## src/rtl/bitty_mem_arbiter.sv

```systemverilog
// Two-master arbiter for one single-port synchronous memory.
// Data (m1) has priority; fetch (m0) wins after STARVE_LIMIT denials.
module bitty_mem_arbiter #(
    parameter int AW           = 32,
    parameter int STARVE_LIMIT = 4
) (
    input  logic          clk,
    input  logic          rst,
    input  logic          m0_req,
    input  logic [AW-1:0] m0_addr,
    output logic          m0_gnt,
    output logic          m0_rvalid,
    output logic [31:0]   m0_rdata,
    input  logic          m1_req,
    input  logic          m1_we,
    input  logic [AW-1:0] m1_addr,
    input  logic [31:0]   m1_wdata,
    input  logic [3:0]    m1_sel,
    output logic          m1_gnt,
    output logic          m1_rvalid,
    output logic [31:0]   m1_rdata,
    output logic          s_ce,
    output logic          s_we,
    output logic [AW-1:0] s_addr,
    output logic [31:0]   s_wdata,
    output logic [3:0]    s_sel,
    input  logic [31:0]   s_rdata
);

    localparam logic [3:0] LIMIT = 4'(STARVE_LIMIT);

    logic [3:0] starve_q, starve_d;
    logic       resp_pend_q, resp_pend_d;
    logic       resp_owner_q, resp_owner_d;
    logic       force_m0;

    assign force_m0 = (starve_q >= LIMIT);

    // Grants are gated by rst so nothing reaches the macro during reset.
    assign m0_gnt = rst & m0_req & (~m1_req | force_m0);
    assign m1_gnt = rst & m1_req & ~m0_gnt;
    assign s_ce   = m0_gnt | m1_gnt;

    always_comb begin
        s_we    = 1'b0;
        s_addr  = '0;
        s_wdata = '0;
        s_sel   = '0;
        unique case (1'b1)
            m1_gnt: begin
                s_we    = m1_we;
                s_addr  = m1_addr;
                s_wdata = m1_wdata;
                s_sel   = m1_sel;
            end
            m0_gnt: begin
                s_addr  = m0_addr;
                s_sel   = 4'b1111;
            end
            default: ;
        endcase
    end

    always_comb begin
        starve_d = '0;
        if (m0_req && !m0_gnt) begin
            starve_d = force_m0 ? starve_q : starve_q + 4'd1;
        end
        resp_pend_d  = s_ce & ~s_we;
        resp_owner_d = m1_gnt;
    end

    always_ff @(posedge clk or negedge rst) begin
        if (!rst) begin
            starve_q     <= '0;
            resp_pend_q  <= 1'b0;
            resp_owner_q <= 1'b0;
        end else begin
            starve_q     <= starve_d;
            resp_pend_q  <= resp_pend_d;
            resp_owner_q <= resp_owner_d;
        end
    end

    assign m0_rvalid = resp_pend_q & ~resp_owner_q;
    assign m1_rvalid = resp_pend_q & resp_owner_q;
    assign m0_rdata  = m0_rvalid ? s_rdata : 32'h0;
    assign m1_rdata  = m1_rvalid ? s_rdata : 32'h0;

endmodule

```

## config.mk

```make
export PLATFORM = ihp-sg13g2
export DESIGN_NAME = bitty_mem_arbiter
export DESIGN_NICKNAME = d
export VERILOG_FILES = /design/src/rtl/bitty_mem_arbiter.sv
export SDC_FILE = /design/constraint.sdc
export NUM_CORES = 1
export LEC_CHECK = 0
export CORE_MARGIN = 17
export CORE_UTILIZATION = 60
export DETAILED_ROUTE_END_ITERATION = 10
export DONT_BUFFER_PORTS = 1
export PLACE_DENSITY_LB_ADDON = 0.12
export SETUP_SLACK_MARGIN = 0.3
export SYNTH_ARGS = -nofsm -noshare
export SYNTH_HDL_FRONTEND = slang
export SYNTH_SLANG_ARGS = --single-unit
```

## constraint.sdc

```tcl
create_clock -name clk -period 1.2 [get_ports clk]
set_input_delay 0.18 -clock clk [delete_from_list [all_inputs] [get_ports clk]]
set_output_delay 0.18 -clock clk [all_outputs]
set_load 0.05 [all_outputs]
```

## ihp-sg13g2_excerpts/config.mk

```make
# Excerpt of ihp-sg13g2/config.mk
# The design's config.mk overrides what is set with ?=.
export DONT_USE_CELLS += \
sg13g2_lgcp_1 \
sg13g2_sighold \
sg13g2_slgcp_1 \
sg13g2_dfrbp_2
export MIN_ROUTING_LAYER    ?= Metal2
export MAX_ROUTING_LAYER    ?= Metal5
```

## ihp-sg13g2_excerpts/tech.lef

```lef
# Excerpt of ihp-sg13g2/lef/sg13g2_tech.lef
LAYER Metal2
  TYPE ROUTING ;
  DIRECTION VERTICAL ;
  PITCH 0.48 ;
  WIDTH 0.20 ;
END Metal2
LAYER Metal3
  TYPE ROUTING ;
  DIRECTION HORIZONTAL ;
  PITCH 0.42 ;
  WIDTH 0.20 ;
END Metal3
LAYER Metal4
  TYPE ROUTING ;
  DIRECTION VERTICAL ;
  PITCH 0.48 ;
  WIDTH 0.20 ;
END Metal4
LAYER Metal5
  TYPE ROUTING ;
  DIRECTION HORIZONTAL ;
  PITCH 0.42 ;
  WIDTH 0.20 ;
END Metal5
# Excerpt of ihp-sg13g2/lef/sg13g2_stdcell.lef
SITE CoreSite
  CLASS CORE ;
  SIZE 0.48 BY 3.78 ;
END CoreSite
```

## ihp-sg13g2_excerpts/setRC.tcl

```tcl
# Excerpt of ihp-sg13g2/setRC.tcl
# Resistance in kohm and capacitance in pF, per um of wire. Final timing uses extracted values instead.
set_layer_rc -layer Metal2 -resistance 2.53519E-03 -capacitance 1.69121E-04
set_layer_rc -layer Metal3 -resistance 1.54329E-03 -capacitance 1.82832E-04
set_layer_rc -layer Metal4 -resistance 6.31424E-04 -capacitance 1.66454E-04
set_layer_rc -layer Metal5 -resistance 6.84051E-04 -capacitance 8.57431E-05
set_wire_rc -signal -resistance 2.07259E-03 -capacitance 1.73072E-04
set_wire_rc -clock -resistance 2.48603E-03 -capacitance 1.44812E-04
```

## ihp-sg13g2_excerpts/cells.lib

```liberty
/* Excerpt of the cell library that the flow read, with its values unchanged. It holds, for a
   selection of cell families, the type with the most total area after synthesis of the first run.
   It also covers part of the worst setup path after synthesis of the first run. Some of that path's
   arcs have their delay table, with only the index points near the path's slews and loads. Where
   several tables fit an arc's edges, the slowest sets its delay; tables that set no delay on this
   path are left out. Further tables are examples, with their first few index points only.
   Everything else is left out. */
/* ihp-sg13g2/lib/sg13g2_stdcell_typ_1p20V_25C.lib */
library (sg13g2_stdcell_typ_1p20V_25C) {
  delay_model : table_lookup;
  capacitive_load_unit (1,pf);
  leakage_power_unit : "1pW";
  time_unit : "1ns";
  voltage_unit : "1V";
  nom_temperature : 25;
  nom_voltage : 1.2;
  operating_conditions (sg13g2_stdcell_typ_1p20V_25C) {
    process : 1;
    temperature : 25;
    voltage : 1.2;
  }
  power_lut_template (POWER_7x7ds1) {
    variable_1 : input_transition_time;
    variable_2 : total_output_net_capacitance;
  }
  lu_table_template (TIMING_DELAY_7x7ds1) {
    variable_1 : input_net_transition;
    variable_2 : total_output_net_capacitance;
  }
  cell (sg13g2_a21o_1) {
    area : 12.7008;
    pin (X) {
      direction : "output";
      function : "((A1*A2)+B1)";
      timing () {
        related_pin : "A2";
        timing_sense : positive_unate;
        timing_type : combinational;
        when : "!B1";
        cell_rise (TIMING_DELAY_7x7ds1) {
          index_1 ("0.3294, 0.6408");
          index_2 ("0.039, 0.0648, 0.108");
          values ( \
            "0.296815, 0.3688, 0.488619", \
            "0.355585, 0.427341, 0.546953" \
          );
        }
      }
    }
    pin (A1) {
      direction : "input";
      capacitance : 0.00271758;
      rise_capacitance : 0.00270998;
      fall_capacitance : 0.00272519;
    }
    pin (A2) {
      direction : "input";
      capacitance : 0.00280734;
      rise_capacitance : 0.00285139;
      fall_capacitance : 0.00276328;
    }
    pin (B1) {
      direction : "input";
      capacitance : 0.00263163;
      rise_capacitance : 0.00269596;
      fall_capacitance : 0.00256731;
    }
  }
  cell (sg13g2_a21oi_1) {
    area : 9.072;
    pin (Y) {
      direction : "output";
      function : "!((A1*A2)+B1)";
      timing () {
        related_pin : "A1";
        timing_sense : negative_unate;
        timing_type : combinational;
        cell_rise (TIMING_DELAY_7x7ds1) {
          index_1 ("0.0186, 0.0966, 0.174");
          index_2 ("0.0234, 0.039, 0.0648, 0.108");
          values ( \
            "0.178703, 0.268736, 0.417645, 0.666346", \
            "0.211162, 0.301619, 0.450773, 0.700058", \
            "0.238452, 0.33006, 0.479457, 0.728737" \
          );
        }
      }
    }
    pin (A1) {
      direction : "input";
      capacitance : 0.00301392;
      rise_capacitance : 0.00298592;
      fall_capacitance : 0.00304192;
    }
    pin (A2) {
      direction : "input";
      capacitance : 0.00304949;
      rise_capacitance : 0.00309582;
      fall_capacitance : 0.00300316;
    }
    pin (B1) {
      direction : "input";
      capacitance : 0.00287829;
      rise_capacitance : 0.0029488;
      fall_capacitance : 0.00280779;
    }
  }
  cell (sg13g2_and2_1) {
    area : 9.072;
    cell_leakage_power : 137.61;
    pin (X) {
      direction : "output";
      function : "(A*B)";
      internal_power () {
        related_pin : "B";
        rise_power (POWER_7x7ds1) {
          index_1 ("0.0186, 0.0966, 0.174");
          index_2 ("0.001, 0.0234");
          values ( \
            "0.00794628, 0.00835555", \
            "0.00769558, 0.00806195", \
            "0.00764991, 0.00795531" \
          );
        }
      }
    }
    pin (A) {
      direction : "input";
      capacitance : 0.00254256;
      rise_capacitance : 0.00254437;
      fall_capacitance : 0.00254074;
    }
    pin (B) {
      direction : "input";
      capacitance : 0.00253612;
      rise_capacitance : 0.0025895;
      fall_capacitance : 0.00248274;
    }
  }
  cell (sg13g2_dfrbpq_1) {
    area : 48.9888;
    cell_leakage_power : 510.516;
    pin (Q) {
      direction : "output";
      function : "IQ";
    }
    pin (CLK) {
      direction : "input";
      capacitance : 0.00276968;
      rise_capacitance : 0.00296935;
      fall_capacitance : 0.00253673;
    }
    pin (D) {
      direction : "input";
      capacitance : 0.00141962;
      rise_capacitance : 0.00140953;
      fall_capacitance : 0.00142972;
    }
    pin (RESET_B) {
      direction : "input";
      capacitance : 0.00508666;
      rise_capacitance : 0.00509659;
      fall_capacitance : 0.00507838;
    }
    ff (IQ,IQN) {
      clear : "RESET_B'";
      clocked_on : "CLK";
      next_state : "D";
    }
  }
  cell (sg13g2_inv_1) {
    area : 5.4432;
    pin (Y) {
      direction : "output";
      function : "!(A)";
      timing () {
        related_pin : "A";
        timing_sense : negative_unate;
        timing_type : combinational;
        cell_fall (TIMING_DELAY_7x7ds1) {
          index_1 ("0.0186, 0.0966, 0.174");
          index_2 ("0.001, 0.0234, 0.039");
          values ( \
            "0.0198838, 0.0721482, 0.106608", \
            "0.0396842, 0.11785, 0.155482", \
            "0.0504068, 0.151895, 0.196172" \
          );
        }
      }
    }
    pin (A) {
      direction : "input";
      capacitance : 0.00286745;
      rise_capacitance : 0.0029192;
      fall_capacitance : 0.00281571;
    }
  }
  cell (sg13g2_o21ai_1) {
    area : 9.072;
    cell_leakage_power : 126.64;
    pin (Y) {
      direction : "output";
      function : "!((A1+A2)*B1)";
      internal_power () {
        related_pin : "B1";
        rise_power (POWER_7x7ds1) {
          index_1 ("0.0186, 0.0966");
          index_2 ("0.001, 0.0234, 0.039");
          values ( \
            "0.00172614, 0.00224959, 0.00224182", \
            "0.00156982, 0.00200902, 0.00204874" \
          );
        }
      }
    }
    pin (A1) {
      direction : "input";
      capacitance : 0.00337155;
      rise_capacitance : 0.00346418;
      fall_capacitance : 0.00327892;
    }
    pin (A2) {
      direction : "input";
      capacitance : 0.0033406;
      rise_capacitance : 0.00352754;
      fall_capacitance : 0.00315366;
    }
    pin (B1) {
      direction : "input";
      capacitance : 0.00320963;
      rise_capacitance : 0.00329962;
      fall_capacitance : 0.00311964;
    }
  }
}
```

Use of the excerpt's cells after synthesis of the first run
Instances and area: and2_1 (number 100, area of all instances 907.2 µm²); o21ai_1 (number 34, area of all instances 308.4 µm²); dfrbpq_1 (number 6, area of all instances 293.9 µm²); inv_1 (number 36, area of all instances 196.0 µm²); a21o_1 (number 5, area of all instances 63.5 µm²); a21oi_1 (number 3, area of all instances 27.2 µm²); types not in the excerpt (13) (number 69, area of all instances 733.0 µm²); total (number 253, area of all instances 2529.3 µm²).

Cell delays on the worst setup path before layout of the first run
Ideal clock, no wire load.

Kind: input -> output. Arrival at the input port: 0.1800 ns.

Arcs: inv_1 (pins A to Y, transitions rise to fall, slew at the input 0.0000 ns, output load 0.0149 pF, cell delay 0.0438 ns); a21oi_1 (pins A1 to Y, transitions fall to rise, slew at the input 0.0472 ns, output load 0.0614 pF, cell delay 0.4102 ns); a21o_1 (pins A2 to X, transitions rise to rise, slew at the input 0.5249 ns, output load 0.0500 pF, cell delay 0.3643 ns).

Arrival: 0.9983 ns. Required time: 1.0200 ns. Slack: 0.0217 ns.

==> results of run 1 <==
cell families after synthesis:
| logic type | share of synthesized area |
|---|---|
| and+or+nand+nor | 0.510 |
| AOI/OAI and AO/OA | 0.169 |
| DFF | 0.116 |
| buffers and inverters | 0.199 |
| xor gates and xnor gates | 0.00574 |
metrics by stage:
step	utilization	hold slack (ns)	cells	worst slack, ns	area [um^2]
floorplan	-	0.259	253	0.0886	2820
global placement	0.862	0.272	299	0.0718	3350
detailed placement	0.864	0.278	300	0.0196	3360
==> impl_metrics.env, run 1 <==
export IMPL_status="did not finish"
export IMPL_stop_stage="4_1_cts"
export IMPL_first_error="[ERROR DPL-0038] Utilization greater than 100%, impossible to legalize"
export IMPL_ys_top_cells_by_area="and2_1, o21ai_1, dfrbpq_1, nand3_1, inv_1"
export IMPL_htreeDepth=1
export IMPL_clockRootBuffer="buf_2"
export IMPL_synth_distinct_cells=19
export IMPL_post_cts_setup_buffers=22
export IMPL_synth_flop_cell="dfrbpq_1"
export IMPL_cts_sinks=6
export IMPL_yosysMostFrequentCell="and2_1"
export IMPL_rows=16
export IMPL_cts_made_buffers=3
export IMPL_place_congestion=0.676
export IMPL_portBuffers=0
export IMPL_cts_resized=90
export IMPL_synth_commonest_cells="and2_1, inv_1, o21ai_1, nand3_1, buf_1"
export IMPL_yosysWarnings=1
export IMPL_start_util=0.650
export IMPL_syn_mean_instance_area_um2=10.0
export IMPL_io_pins=275
export IMPL_yosys_area_top_type="and2_1"
export IMPL_syn_area_mm2=0.00253
export IMPL_seq_area_frac_synth=0.116
export IMPL_cts_hold_buffers_added=0
export IMPL_die_height_um=98.9
export IMPL_ys_ff_latch=6
export IMPL_syn_nets=390
export IMPL_hpwl_um=10700
export IMPL_die_width_um=98.9
export IMPL_synthCells=253
export IMPL_clockBufferDepth=2
export IMPL_netlist_area_leader_share=0.359
==> run 2: changes to the inputs <==
Settings changed: CORE_AREA from default to 17 17 108 111, CORE_MARGIN 17 to default, CORE_UTILIZATION 60 to default, DIE_AREA from default to 0 0 125 128, PLACE_DENSITY_LB_ADDON 0.12 to 0.15, SETUP_SLACK_MARGIN 0.3 to default.
==> impl_metrics.env, run 2 <==
export IMPL_status="finished, violations left"
export IMPL_violations="negative setup slack"
export IMPL_regMostFlops="starve_q"
export IMPL_rows=24
export IMPL_largest_reg_flops=4
export IMPL_cp_start_kind="register"
export IMPL_yosysMostFrequentCell="and2_1"
export IMPL_cts_tree="built"
export IMPL_final_max_slew_viol_count=0
export IMPL_io_pins=275
export IMPL_portBuffers=0
export IMPL_netlist_area_leader_share=0.359
export IMPL_synth_flop_cell="dfrbpq_1"
export IMPL_yosys_area_top_type="and2_1"
export IMPL_yosysWarnings=1
export IMPL_clockRootBuffer="buf_4"
export IMPL_drv_fanout=0
export IMPL_clockBufferDepth=2
export IMPL_clock_latency_ns=0.16
export IMPL_die_width_um=125
export IMPL_cts_hold_buffers_added=0
export IMPL_cp_required_ns=1.02
export IMPL_hpwl_um=10600
export IMPL_synth_distinct_cells=19
export IMPL_drc=0
export IMPL_clock_skew_ns=0.00128
export IMPL_worstPathMaxFanout=8
export IMPL_antenna_found_initial=0
export IMPL_critPathCaptureType="output pin"
export IMPL_ys_ff_latch=6
export IMPL_cts_made_buffers=3
export IMPL_syn_nets=390
export IMPL_synth_area_mux_share=0
export IMPL_rsz0062_at_grt="true"
export IMPL_place_congestion=0.593
export IMPL_path_clk_slew_ns=0.03
export IMPL_gr_total_overflow=0
export IMPL_syn2layout_area_growth_pct=99.6
export IMPL_cts_sinks=6
export IMPL_final_cell_mix="buf_8, and2_1, inv_1"
export IMPL_worstMarginPinSlew_ns=0.233
export IMPL_hold_viol=0
export IMPL_relSlewSlack=0.907
export IMPL_vias_per_cell=5.15
export IMPL_antenna_cells=0
export IMPL_stdcell_count=370
export IMPL_layout_drive_gt1_share=0.343
export IMPL_finalCriticalPeriod_ns=1.23
export IMPL_track_usage=0.0905
export IMPL_dp_cells=359
export IMPL_yosys_area_share_simple=0.510
export IMPL_worstHoldPathType="in -> reg"
export IMPL_routed_wl_um=11500
export IMPL_grt_max_degree=11
export IMPL_syn_area_mm2=0.00253
export IMPL_cellLeakagePower_nw=275
export IMPL_post_route_period_util=1.02
export IMPL_drt_iter0_drc=100
export IMPL_synth_commonest_cells="and2_1, inv_1, o21ai_1, nand3_1, buf_1"
export IMPL_power_density_mw_per_mm2=264
export IMPL_num_tap_cells=0
export IMPL_grt_pass1_vias=1934
export IMPL_setup_violations=24
export IMPL_final_common_cell="buf_8"
export IMPL_drt_pass1_iterations=4
export IMPL_ys_top_cells_by_area="and2_1, o21ai_1, dfrbpq_1, nand3_1, inv_1"
export IMPL_die_height_um=128
export IMPL_synth_comb_area_leader="simple AND/OR/NAND/NOR gates"
export IMPL_core_mm2=0.00823
export IMPL_seq_area_frac_synth=0.116
export IMPL_dp_slack_ns=0.0712
export IMPL_start_util=0.307
export IMPL_nets=509
export IMPL_synth_compound_area_frac=0.169
export IMPL_cp_arrival_ns=1.05
export IMPL_syn_mean_instance_area_um2=10.0
export IMPL_synthCells=253
export IMPL_synthXorXnorAreaFrac=0.00574
export IMPL_rrSetupSlack_ns=0.41
export IMPL_irDropWorstVdd_v=0.00334
export IMPL_dieArea_mm2=0.0160
export IMPL_vias=1904
export IMPL_ant_nets=0
export IMPL_top_regs="starve_q: 4 flops, resp_owner_q: 1 flops, resp_pend_q: 1 flops"
export IMPL_htreeDepth=1
export IMPL_max_freq_ghz=0.815
export IMPL_worstSetupPathType="reg -> out"
export IMPL_grt_pass1_wl_um=15600
export IMPL_fillCellCount=444
export IMPL_avgRoutedWirePerCell_um=31.1
export IMPL_max_cap_viol_count=0
export IMPL_p_total_mw=1.33
export IMPL_setup_ws_ns=-0.0264
## run 2: cell counts after synthesis
Identical to the previous run, type by type.
## run 2: worst paths after layout
kind | startpoint | end | cells past startpoint
setup / recovery | starve_q[2]$_DFFE_PN0P_ | s_addr[6] | 7
hold / removal | m1_we | resp_pend_q$_DFF_PN0_ | 1
setup reg to reg | starve_q[2]$_DFFE_PN0P_ | resp_pend_q$_DFF_PN0_ | 4
hold reg to reg | starve_q[2]$_DFFE_PN0P_ | starve_q[2]$_DFFE_PN0P_ | 2
max in group asynchronous | rst | starve_q[0]$_DFFE_PN0P_ | 0
min in group asynchronous | rst | starve_q[1]$_DFFE_PN0P_ | 0
## run 2: power breakdown
part / internal (mW) / switching, mW
Combinational: 0.389 / 0.520
Clock: 0.0909 / 0.0447
Sequential: 0.283 / 0.00461
Total: 0.762 / 0.570
## run 2: final cells by class
class                   instances  area, um^2  area share
clock buffers                   3        43.5     0.00862
multi-input cells             187        1750       0.346
inverters                      36         196      0.0388
flip-flops and latches          6         298      0.0589
repair buffers                138        2770       0.548
## run 2: critical path: stages, from the launching register on
cell and delay (ns):
dfrbpq_2 0.19, o21ai_1 0.12, buf_2 0.11, buf_8 0.09, buf_8 0.08, nand3_1 0.08, o21ai_1 0.08, buf_8 0.13
## run 2: through the flow
stage | setup TNS (ns) | util | hold WS (ns) | area (um^2)
after floorplan | 0 | - | 0.258 | 2530
after global placement | 0 | 0.572 | 0.276 | 4710
after detailed placement | 0 | 0.572 | 0.268 | 4710
after CTS | -0.479 | 0.586 | 0.100 | 4820
after global routing | -3.71 | 0.614 | 0.0979 | 5050
final | -0.226 | 0.614 | 0.103 | 5050
## run 2: cells by family (layout without fill, tap and decap cells)
kind of cell,count (synthesis),after routing
AND/OR/NAND/NOR,142,142
buffers and inverters,60,177
flip-flops,6,6
XOR/XNOR,1,1
AO/OA/AOI/OAI,44,44
## run 2: repair_timing
action / in CTS / in global routing
pin swaps: 4 / 44
gates cloned: 0 / 0
setup buffers: 4 / 5
setup endpoints to repair: 76 / 85
resized for setup: 18 / 26
## run 2: per-layer routing
metal | track usage | wire length (um)
Metal3 | 0.153 | 5340
Metal4 | 0 | 128
Metal2 | 0.217 | 6040
Metal5 | 0 | 0
Note: power is estimated with default switching activity, not from simulation.
==> run 3: changes to the inputs <==
--- a/config.mk
+++ b/config.mk
@@ -7,8 +7,10 @@
 export LEC_CHECK = 0
 export CORE_AREA = 17 17 108 111
+export CTS_BUF_LIST = sg13g2_buf_8
 export DETAILED_ROUTE_END_ITERATION = 10
 export DIE_AREA = 0 0 125 128
 export DONT_BUFFER_PORTS = 1
 export PLACE_DENSITY_LB_ADDON = 0.15
+export SETUP_SLACK_MARGIN = 0.02
 export SYNTH_ARGS = -nofsm -noshare
 export SYNTH_HDL_FRONTEND = slang
==> constraint.sdc (replaced) <==
create_clock -name clk -period 1.2 [get_ports clk]
set_input_delay 0.18 -clock clk [delete_from_list [all_inputs] [get_ports clk]]
set_output_delay 0.18 -clock clk [all_outputs]
set_load 0.1 [all_outputs]
==> impl_metrics.env, run 3 (synthesis results as in run 2) <==
export IMPL_status="finished, violations left"
export IMPL_violations="negative setup slack"
export IMPL_core_mm2=0.00823
export IMPL_cellLeakagePower_nw=237
export IMPL_cts_hold_buffers_added=0
export IMPL_cts_made_buffers=3
export IMPL_max_freq_ghz=0.775
export IMPL_htreeDepth=1
export IMPL_dp_slack_ns=0.0341
export IMPL_grt_max_degree=11
export IMPL_drc=0
export IMPL_top_regs="starve_q: 4 flops, resp_owner_q: 1 flops, resp_pend_q: 1 flops"
export IMPL_worstSetupEndpoint="s_wdata[13]"
export IMPL_ant_nets=0
export IMPL_relSlewSlack=0.912
export IMPL_final_common_cell="buf_8"
export IMPL_start_util=0.307
export IMPL_rows=24
export IMPL_grt_pass1_wl_um=17700
export IMPL_layout_drive_gt1_share=0.483
export IMPL_worstMarginPinSlew_ns=0.221
export IMPL_final_cell_mix="buf_8, and2_1, inv_1"
export IMPL_io_pins=275
export IMPL_irDropWorstVdd_v=0.00253
export IMPL_drv_fanout=0
export IMPL_finalCriticalPeriod_ns=1.29
export IMPL_vias_per_cell=5.20
export IMPL_drt_pass1_iterations=4
export IMPL_syn2layout_area_growth_pct=147
export IMPL_dieArea_mm2=0.0160
export IMPL_gr_total_overflow=0
export IMPL_final_max_slew_viol_count=0
export IMPL_hpwl_um=11700
export IMPL_r2r_start="starve_q[2]$_DFFE_PN0P_"
export IMPL_nets=546
export IMPL_vias=2120
export IMPL_setup_violations=66
export IMPL_cp_start_kind="register"
export IMPL_portBuffers=0
export IMPL_power_density_mw_per_mm2=313
export IMPL_drt_iter0_drc=120
export IMPL_worstPathMaxFanout=7
export IMPL_rsz0062_at_grt="true"
export IMPL_largest_reg_flops=4
export IMPL_num_tap_cells=0
export IMPL_clockBufferDepth=2
export IMPL_antenna_cells=0
export IMPL_critPathCaptureType="output pin"
export IMPL_cp_required_ns=1.02
export IMPL_cts_tree="built"
export IMPL_avgRoutedWirePerCell_um=32.5
export IMPL_hold_viol=0
export IMPL_track_usage=0.104
export IMPL_stdcell_count=408
export IMPL_worstHoldPathType="in -> reg"
export IMPL_post_route_period_util=1.08
export IMPL_rr_worst_depth=4
export IMPL_p_total_mw=1.96
export IMPL_die_width_um=125
export IMPL_antenna_found_initial=0
export IMPL_clock_skew_ns=0.000160
export IMPL_die_height_um=128
export IMPL_startpoint="starve_q[2]$_DFFE_PN0P_"
export IMPL_cts_sinks=6
export IMPL_reg2reg_to="resp_pend_q$_DFF_PN0_"
export IMPL_clock_latency_ns=0.12
export IMPL_postLayoutCoreUtil=0.760
export IMPL_max_cap_viol_count=0
export IMPL_rrSetupSlack_ns=0.25
export IMPL_place_congestion=0.619
export IMPL_regMostFlops="starve_q"
export IMPL_worstSetupPathType="reg -> out"
export IMPL_fillCellCount=359
export IMPL_dp_cells=397
export IMPL_path_clk_slew_ns=0.02
export IMPL_cp_arrival_ns=1.11
export IMPL_grt_pass1_vias=2094
export IMPL_setup_ws_ns=-0.0908
export IMPL_clockRootBuffer="buf_8"
export IMPL_routed_wl_um=13300
run 3: cell count changes in the layout (fill, tap and decap cells not counted), sizes merged:
cell | before | now
buf | 141 | 178
inv | 36 | 37
run 3: layer usage:
metal / wire, um / GRT usage / share of wire
Metal2: 6830 / 0.247 / 0.51
Metal5: 4 / 0 / 0.00030
Metal4: 261 / 0.000612 / 0.020
Metal3: 6170 / 0.176 / 0.47
run 3: worst max-delay path, stage by stage (launching register included):
cell and delay (ns):
dfrbpq_2 0.19, o21ai_1 0.20, and2_2 0.25, buf_8 0.11
and2_1 0.11, buf_8 0.12
run 3: how the worst min path moves through the flow:
| stage | from | to | slack [ns] | cells after the start |
|---|---|---|---|---|
| final | m1_we | resp_pend_q$_DFF_PN0_ | 0.15 | 1 |
| after CTS | m1_we | resp_pend_q$_DFF_PN0_ | 0.14 | 1 |
| after global routing | rst | resp_pend_q$_DFF_PN0_ | 0.15 | 0 |
| after global placement | m1_we | resp_pend_q$_DFF_PN0_ | 0.27 | 1 |
| after detailed placement | m1_we | resp_pend_q$_DFF_PN0_ | 0.27 | 1 |
| after floorplan | m1_we | resp_pend_q$_DFF_PN0_ | 0.26 | 1 |
run 3: timing repair:
| item | CTS | global route |
|---|---|---|
| resized for setup | 21 | 23 |
| setup endpoints to repair | 93 | 81 |
| pin swaps | 8 | 52 |
| gates cloned | 0 | 0 |
| setup buffers | 7 | 1 |
run 3: power breakdown:
group	internal [mW]	switching, mW
Combinational	0.508	0.909
Sequential	0.283	0.00443
Clock	0.186	0.0665
Total	0.977	0.979
run 3: stage by stage:
step / hold WS, ns / TNS (ns) / area, um^2
after floorplan: 0.259 / -8.42 / 2620
after global placement: 0.270 / 0 / 5840
after detailed placement: 0.270 / 0 / 5840
after CTS: 0.144 / -0.00504 / 6080
after global routing: 0.153 / -7.41 / 6250
final: 0.146 / -3.33 / 6250
run 3: final cells by class:
| class | count | area (um^2) | area share |
|---|---|---|---|
| flip-flops and latches | 6 | 298 | 0.0476 |
| multi-input cells | 187 | 1810 | 0.289 |
| inverters | 36 | 196 | 0.0313 |
| repair buffers | 175 | 3880 | 0.620 |
| clock inverters | 1 | 5.44 | 0.000871 |
| clock buffers | 3 | 70.8 | 0.0113 |
==> run 4: changes to the inputs <==
Settings changed: SETUP_SLACK_MARGIN 0.02 to 0.5.
Clock period 1.2 ns to 1.6 ns, I/O delays scaled along.
==> impl_metrics.env, run 4 (synthesis results as in run 2) <==
export IMPL_final_common_cell="and2_2"
export IMPL_antenna_found_initial=0
export IMPL_cellLeakagePower_nw=233
export IMPL_die_width_um=125
export IMPL_core_mm2=0.00823
export IMPL_status="complete, no violations"
export IMPL_fin_area_mm2=0.00684
export IMPL_rows=24
export IMPL_crit_chain="o21ai_1, buf_4, buf_8, nand3_1, o21ai_1, buf_8"
export IMPL_whs_ns=0.199
export IMPL_final_cell_mix="and2_2, buf_8, buf_16"
export IMPL_grt_pass1_vias=2046
export IMPL_regMostFlops="starve_q"
export IMPL_worstPathMaxFanout=8
export IMPL_p_total_mw=1.57
export IMPL_ant_nets=0
export IMPL_fillCellCount=267
export IMPL_vias=2209
export IMPL_cp_start_kind="register"
export IMPL_max_cap_viol_count=0
export IMPL_seq_power_share=0.138
export IMPL_clock_latency_ns=0.12
export IMPL_start_util=0.307
export IMPL_portBuffers=0
export IMPL_avgRoutedWirePerCell_um=39.1
export IMPL_cp_arrival_ns=1.06
export IMPL_layout_drive_gt1_share=0.631
export IMPL_setup_ws_ns=0.303
export IMPL_clockRootBuffer="buf_8"
export IMPL_die_height_um=128
export IMPL_stdcell_count=382
export IMPL_htreeDepth=1
export IMPL_grt_max_degree=11
export IMPL_post_route_period_util=0.810
export IMPL_path_clk_slew_ns=0.02
export IMPL_drc=0
export IMPL_rsz0062_at_grt="true"
export IMPL_max_stage_delay_ns=0.20
export IMPL_routed_wl_um=14900
export IMPL_irDropWorstVdd_v=0.00401
export IMPL_gr_total_overflow=0
export IMPL_dpl_cell_area_mm2=0.00545
export IMPL_clock_skew_ns=0.00123
export IMPL_finalCriticalPeriod_ns=1.30
export IMPL_cp_required_ns=1.36
export IMPL_switching_share=0.483
export IMPL_setup_violations=0
export IMPL_place_congestion=0.647
export IMPL_syn2layout_area_growth_pct=170
export IMPL_relSlewSlack=0.904
export IMPL_worstHoldPathType="in -> reg"
export IMPL_worstMarginPinSlew_ns=0.240
export IMPL_tns_ns=0
export IMPL_num_tap_cells=0
export IMPL_netSwitchingPower_mw=0.757
export IMPL_grt_pass1_wl_um=18600
export IMPL_critPathCaptureType="output pin"
export IMPL_crit_slowest_cell="dfrbpq_2"
export IMPL_dp_cells=357
export IMPL_top_regs="starve_q: 4 flops, resp_owner_q: 1 flops, resp_pend_q: 1 flops"
export IMPL_largest_reg_flops=4
export IMPL_p_int_mw=0.812
export IMPL_power_density_mw_per_mm2=230
export IMPL_clockBufferDepth=2
export IMPL_track_usage=0.109
export IMPL_drt_iter0_drc=261
export IMPL_drv_fanout=0
export IMPL_dp_slack_ns=0.242
export IMPL_clock_power_share=0.120
export IMPL_cts_hold_buffers_added=0
export IMPL_dieArea_mm2=0.0160
export IMPL_cts_tree="built"
export IMPL_drt_pass1_iterations=4
export IMPL_vias_per_cell=5.78
export IMPL_hpwl_um=11300
export IMPL_max_freq_ghz=0.771
export IMPL_postLayoutCoreUtil=0.831
export IMPL_antenna_cells=0
export IMPL_final_max_slew_viol_count=0
export IMPL_worstSetupPathType="reg -> out"
export IMPL_io_pins=275
export IMPL_cts_sinks=6
export IMPL_cts_made_buffers=3
export IMPL_comb_power_share=0.742
export IMPL_hold_viol=0
export IMPL_nets=520
## run 4: cell count changes in the layout (fill, tap and decap cells not counted)
cell,before,now
nand2_1,2,1
buf_8,89,69
and2_2,30,94
and2_1,70,6
dfrbpq_2,2,3
buf_16,25,56
buf_2,14,7
dfrbpq_1,4,3
nand2_2,0,1
buf_4,31,4
inv_4,0,1
inv_1,37,36
buf_1,19,16
## run 4: power by group through the flow
| stage | sequential, mW | clock (mW) | combinational (mW) |
|---|---|---|---|
| 6_report | 0.216 | 0.188 | 1.16 |
| 5_1_grt | 0.217 | 0.199 | 1.19 |
| 4_1_cts | 0.216 | 0.189 | 1.10 |
| 3_5_place_dp | 0.217 | 0 | 0.976 |
| 3_3_place_gp | 0.217 | 0 | 0.969 |
| 2_1_floorplan | 0.216 | 0 | 0.687 |
## run 4: critical path: cells and delay by family, from the launching register on
kind / cells / cell delay, ns
buffers and inverters: 3 / 0.40
AND/OR/NAND/NOR: 1 / 0.10
flip-flops: 1 / 0.20
AO/OA/AOI/OAI: 2 / 0.23
## run 4: layout make-up
type | instances | area [um^2] | area share
Sequential cell | 6 | 299 | 0.0438
Multi-Input combinational cell | 187 | 1930 | 0.282
Clock inverter | 1 | 5.44 | 0.000796
Clock buffer | 3 | 70.8 | 0.0104
Inverter | 36 | 201 | 0.0295
Timing Repair Buffer | 149 | 4330 | 0.634
## run 4: repair_timing
action / 4_1_cts / 5_1_grt
endpoints found under the setup margin: 129 / 133
setup buffers: 14 / 7
resized for setup: 118 / 36
pin swaps: 58 / 43
## run 4: worst paths after layout
kind	from	slack, ns	end	depth (start not counted)
max in group asynchronous	rst	1.36	starve_q[2]$_DFFE_PN0P_	0
min in group asynchronous	rst	0.22	starve_q[0]$_DFFE_PN0P_	0
worst min-delay path	m1_we	0.20	resp_pend_q$_DFF_PN0_	1
worst min register to register	starve_q[1]$_DFFE_PN0P_	0.33	starve_q[1]$_DFFE_PN0P_	2
worst max register to register	starve_q[3]$_DFFE_PN0P_	0.81	starve_q[2]$_DFFE_PN0P_	4
worst max-delay path	starve_q[3]$_DFFE_PN0P_	0.30	s_addr[6]	6
## run 4: metal layers
| layer | vias to the layer above | global-route usage | routed length (um) | part of all wire |
|---|---|---|---|---|
| Metal4 | 2 | 0.00153 | 427 | 0.029 |
| Metal5 | - | 0 | 12 | 0.00080 |
| Metal2 | 1059 | 0.300 | 8730 | 0.58 |
| Metal1 | 1055 | - | - | - |
| Metal3 | 93 | 0.156 | 5760 | 0.39 |
